File: config.mk
export PLATFORM = asap7
export DESIGN_NAME = csel_mp_add_seq
export DESIGN_NICKNAME = d
export VERILOG_FILES = /design/src/rtl/csel_mp_add_seq.sv
export SDC_FILE = /design/constraint.sdc
export NUM_CORES = 1
export LEC_CHECK = 0
export BUFFER_PORTS_ARGS = -buffer_cell BUFx3_ASAP7_75t_R
export CORE_MARGIN = 1
export CORE_UTILIZATION = 23
export CORNER = TC
export DETAILED_ROUTE_END_ITERATION = 12
export PLACE_DENSITY_LB_ADDON = 0.25
export SYNTH_ARGS = -nofsm -noshare
export SYNTH_HDL_FRONTEND = slang
export SYNTH_SLANG_ARGS = --single-unit
File: constraint.sdc
# times in ps, capacitances in fF
create_clock -name clk -period 1555 [get_ports clk]
set_input_delay 233.25 -clock clk [delete_from_list [all_inputs] [get_ports clk]]
set_output_delay 233.25 -clock clk [all_outputs]
set_load 2 [all_outputs]
File: src/rtl/csel_mp_add_seq.sv
// Multi-precision add/subtract sequencer: one 16-bit carry-select slice processes
// a WORDS*16-bit operation one word per cycle, least significant word first.
module csel_mp_add_seq #(
  parameter int WORDS = 4,
  parameter int CNT_W = 4
) (
  input  logic                  clk,
  input  logic                  rst,
  input  logic                  in_valid,
  output logic                  in_ready,
  input  logic [16*WORDS-1:0]   a,
  input  logic [16*WORDS-1:0]   b,
  input  logic                  cin,
  input  logic                  sub,
  output logic                  out_valid,
  input  logic                  out_ready,
  output logic [16*WORDS-1:0]   sum,
  output logic                  cout,
  output logic                  ovf,
  output logic                  busy
);

  localparam int W = 16 * WORDS;

  typedef enum logic [1:0] {IDLE, RUN, DONE} state_t;

  state_t           state, state_nxt;
  logic [W-1:0]     op_a, op_b;
  logic             carry;
  logic [CNT_W-1:0] idx;
  logic [15:0]      wa, wb, slice_sum;
  logic             slice_co;
  logic             accept, last;

  function automatic logic [4:0] rca4(input logic [3:0] x, input logic [3:0] y,
                                      input logic c);
    logic [4:0] r;
    logic       cc;
    r  = '0;
    cc = c;
    for (int i = 0; i < 4; i++) begin
      r[i] = x[i] ^ y[i] ^ cc;
      cc   = (x[i] & y[i]) | (cc & (x[i] ^ y[i]));
    end
    r[4] = cc;
    return r;
  endfunction

  // Word select for the current index.
  always_comb begin
    // NOTE: every always_comb output gets a default first so no path leaves it
    // unassigned, which would otherwise infer a latch.
    wa = '0;
    wb = '0;
    for (int w = 0; w < WORDS; w++) begin
      if (idx == CNT_W'(w)) begin
        wa = op_a[16*w +: 16];
        wb = op_b[16*w +: 16];
      end
    end
  end

  // Upper nibbles are precomputed for both carries and picked by the nibble below.
  always_comb begin : slice
    logic [4:0] lo, hi0, hi1;
    logic       c;
    lo        = rca4(wa[3:0], wb[3:0], carry);
    hi0       = '0;
    hi1       = '0;
    slice_sum = '0;
    slice_sum[3:0] = lo[3:0];
    c         = lo[4];
    for (int j = 1; j < 4; j++) begin
      hi0 = rca4(wa[4*j +: 4], wb[4*j +: 4], 1'b0);
      hi1 = rca4(wa[4*j +: 4], wb[4*j +: 4], 1'b1);
      slice_sum[4*j +: 4] = c ? hi1[3:0] : hi0[3:0];
      c = c ? hi1[4] : hi0[4];
    end
    slice_co = c;
  end

  assign last = (idx == CNT_W'(WORDS - 1));

  always_comb begin
    state_nxt = state;
    in_ready  = 1'b0;
    out_valid = 1'b0;
    busy      = 1'b1;
    case (state)
      IDLE: begin
        in_ready = 1'b1;
        busy     = 1'b0;
        if (in_valid) state_nxt = RUN;
      end
      RUN:  if (last) state_nxt = DONE;
      DONE: begin
        out_valid = 1'b1;
        if (out_ready) state_nxt = IDLE;
      end
      default: state_nxt = IDLE;
    endcase
  end

  assign accept = in_valid & in_ready;

  always_ff @(posedge clk) begin
    // NOTE: sequential state uses non-blocking assignments so every register
    // samples pre-edge values regardless of statement order.
    if (rst) begin
      state <= IDLE;
      op_a  <= '0;
      op_b  <= '0;
      carry <= 1'b0;
      idx   <= '0;
      sum   <= '0;
      cout  <= 1'b0;
      ovf   <= 1'b0;
    end else begin
      state <= state_nxt;
      if (accept) begin
        op_a  <= a;
        op_b  <= sub ? ~b : b;
        carry <= sub ? 1'b1 : cin;
        idx   <= '0;
      end else if (state == RUN) begin
        for (int w = 0; w < WORDS; w++) begin
          if (idx == CNT_W'(w)) sum[16*w +: 16] <= slice_sum;
        end
        carry <= slice_co;
        idx   <= idx + CNT_W'(1);
        if (last) begin
          cout <= slice_co;
          // op_b already holds ~b in subtract mode, so one rule covers both.
          ovf  <= (op_a[W-1] == op_b[W-1]) & (slice_sum[15] != op_a[W-1]);
        end
      end
    end
  end

endmodule
==> metrics.cfg <==
[run_status]
outcome=finished, final reports clean

[pwr]
p_per_area_mw_per_mm2=2360
peakVddDrop_mv=0.710
p_leak_nw=142
p_total_mw=0.370

[hold_path]
hold_path.class=flop to flop

[drt]
num_vias=8808
drc=0
dr_wl_m3_mm=1.63
routed_wl_mm=3.74
dr_wl_m4_um=270
drt-pass1-iter-count=4
first_iter_violations=247
wl_m2_mm=1.63
wl_per_cell_um=2.97
drtAntennaViolNets=0
viasPerCell=6.98

[yosys]
synth.most_common_cell=DFFHQNx1
synthArstFlopShare_pct=0
ys_ff_latch=201
syn-instance-count=923
ys.flop_type=DFFHQNx1
syn_area_um2=134
yosys.area.top_type_share_pct=43.7
syn_avg_cell_area_um2=0.145
synth_warnings=1
synth_cell_types=32
yosys.area.top_type=DFFHQNx1
synth_fp_nets=1070
synth.yosys.seq_area_share_pct=43.7
synthTopCellsByArea=DFFHQNx1 (44%), AO22x1 (7.0%), XNOR2x2 (6.9%)
yosys-top-cells-count=DFFHQNx1 (201), INVx1 (155), NAND2x1 (83)

[clocking]
clk_transition_reported_paths_ps=16
cts_tree=done
clk_latency_ps=84
postCtsSetupRepairBufs=0
cts_resized=0
clkSinkCount=201
htreeDepth=1
root_buffer=BUFx8
cts_buffers=14
clockBufferDepth=3
cts.hold.buffers_added=0

[critical_path]
critPathSlowestCell=DFFHQNx1
timing.rr.start=idx[0]$_SDFFE_PP0P_
end_kind=flop
crit_end=ovf$_SDFFE_PP0P_
crit_path_start_kind=flop
cp_data_required_time_ps=1628
slowest_delay_ps=133
rr_worst_depth=35
cp_max_fo=29
worstPathArrival_ps=1237
r2r_slack_ps=391
worstSetupStartpoint=idx[0]$_SDFFE_PP0P_
worstSetupPathType=flop to flop
rr_endpoint=ovf$_SDFFE_PP0P_

[placement]
portBuffers=202
routabilityCongestion=0.545
dp_slack_ps=384
placed_cells=1239
dp_hpwl_mm=2.86
dpl-instance-area_um2=151

[global_routing]
grt_start_max_net_pins=73
overflow=0
grt_pass1_wl_mm=5.25
grt.total_usage_pct=6.46
grt_pass1_vias=8071

[run]
drv_cap=0

[sta]
slew_viol_final=0
rsz0062_at_grt=false
relSlewSlack_pct=20.3
worst_slew_pin_slew_ps=255
finalCriticalPeriod_ps=1164
tns_ps=0
setup_ws_ps=391
max_clock_freq_ghz=0.859
finalSetupViolCount=0
whs_ps=52.1
min_period_over_period_pct=74.8
fin_skew_ps=8.85
hold_violations=0

[layout]
drive_gt1_share_pct=42.5
area_growth_pct=17.2
nets=1224
diodes=0
design_area_um2=157
final_util_pct=27.1
finalNonFillerCells=1262

[floorplan]
initial_core_util_pct=23.1
die_x_um=26.1
row_count=89
core-area_um2=579
dieArea_um2=683
die_h_um=26.1
ios=203

-- state kept, by name, indices dropped and copies added, names as in the netlist --
register and flops:
cout 1, idx 4, op_b 64, carry 1
state 2, ovf 1, op_a 64, sum 64
-- critical path: cells and delay by family, from the launching register on --
family / cells / cell delay [ps]
AO/OA/AOI/OAI: 3 / 113
adder cells (fa/ha/maj): 16 / 448
buffers and inverters: 13 / 285
flip-flops: 1 / 133
AND/OR/NAND/NOR: 3 / 164
-- area by class of cell --
cell class	instances	area (um^2)
Multi-Input combinational cell	497	62.6
Timing Repair Buffer	208	18.2
Inverter	155	6.79
Sequential cell	201	58.6
Clock inverter	2	0.642
Fill cell	2571	422
Tap cell	178	5.19
Clock buffer	21	4.99
-- cells in the final DEF, fill, tap and decap left out --
cell type and count:
NOR2x2 3, AO21x1 8, INVx2 1, BUFx4f 1, XNOR2x1 6, AOI21x1 2, XOR2x2 8, INVx1 154
OR3x2 1, NAND2x1 83, AND3x1 7, OR4x1 1, OAI22x1 57, OAI21x1 1, DFFHQNx1 201, BUFx3 208
AND2x2 4, CKINVDCx5p33 2, FAx1 13, NAND2x2 1, AND3x4 1, OA211x2 63, BUFx10 1, BUFx8 3
OR2x2 7, OA21x2 24, BUFx2 4, OR3x1 9, OA22x2 50, AO21x2 6, MAJx3 3, XNOR2x2 58
AO22x1 71, NOR2x1 10, BUFx16f 12
-- worst min-delay path by stage --
| stage | slack, ps | cells past startpoint | startpoint | endpoint |
|---|---|---|---|---|
| floorplan | 50 | 1 | op_b[16]$_SDFFE_PP0P_ | op_b[16]$_SDFFE_PP0P_ |
| global placement | 52 | 1 | op_b[61]$_SDFFE_PP0P_ | op_b[61]$_SDFFE_PP0P_ |
| detailed placement | 52 | 1 | op_b[54]$_SDFFE_PP0P_ | op_b[54]$_SDFFE_PP0P_ |
| CTS | 52 | 1 | op_b[61]$_SDFFE_PP0P_ | op_b[61]$_SDFFE_PP0P_ |
| global route | 53 | 1 | op_b[61]$_SDFFE_PP0P_ | op_b[61]$_SDFFE_PP0P_ |
| finish | 52 | 1 | op_b[54]$_SDFFE_PP0P_ | op_b[54]$_SDFFE_PP0P_ |
-- routing by layer --
| layer | up-vias | global-route usage (%) |
|---|---|---|
| M1 | 3369 | - |
| M2 | 4872 | 15.4 |
| M3 | 434 | 11.9 |
| M4 | 129 | 2.11 |
| M5 | 4 | 2.27 |
| M6 | 0 | 0 |
| M7 | - | 0 |
-- where the power goes --
part           total [mW]  switching [mW]  internal (mW)
sequential          0.176         0.00716          0.169
combinational      0.0700          0.0369         0.0330
clock               0.124          0.0576         0.0668
-- kinds of logic after synthesis --
family	after synthesis	synth area share, %
compound gates	282	27.2
buf+inv	225	9.53
flops	201	43.7
simple gates	127	8.58
xor+xnor	72	8.68
fa+ha+maj	16	2.31
(Power assumes the default switching activity.)
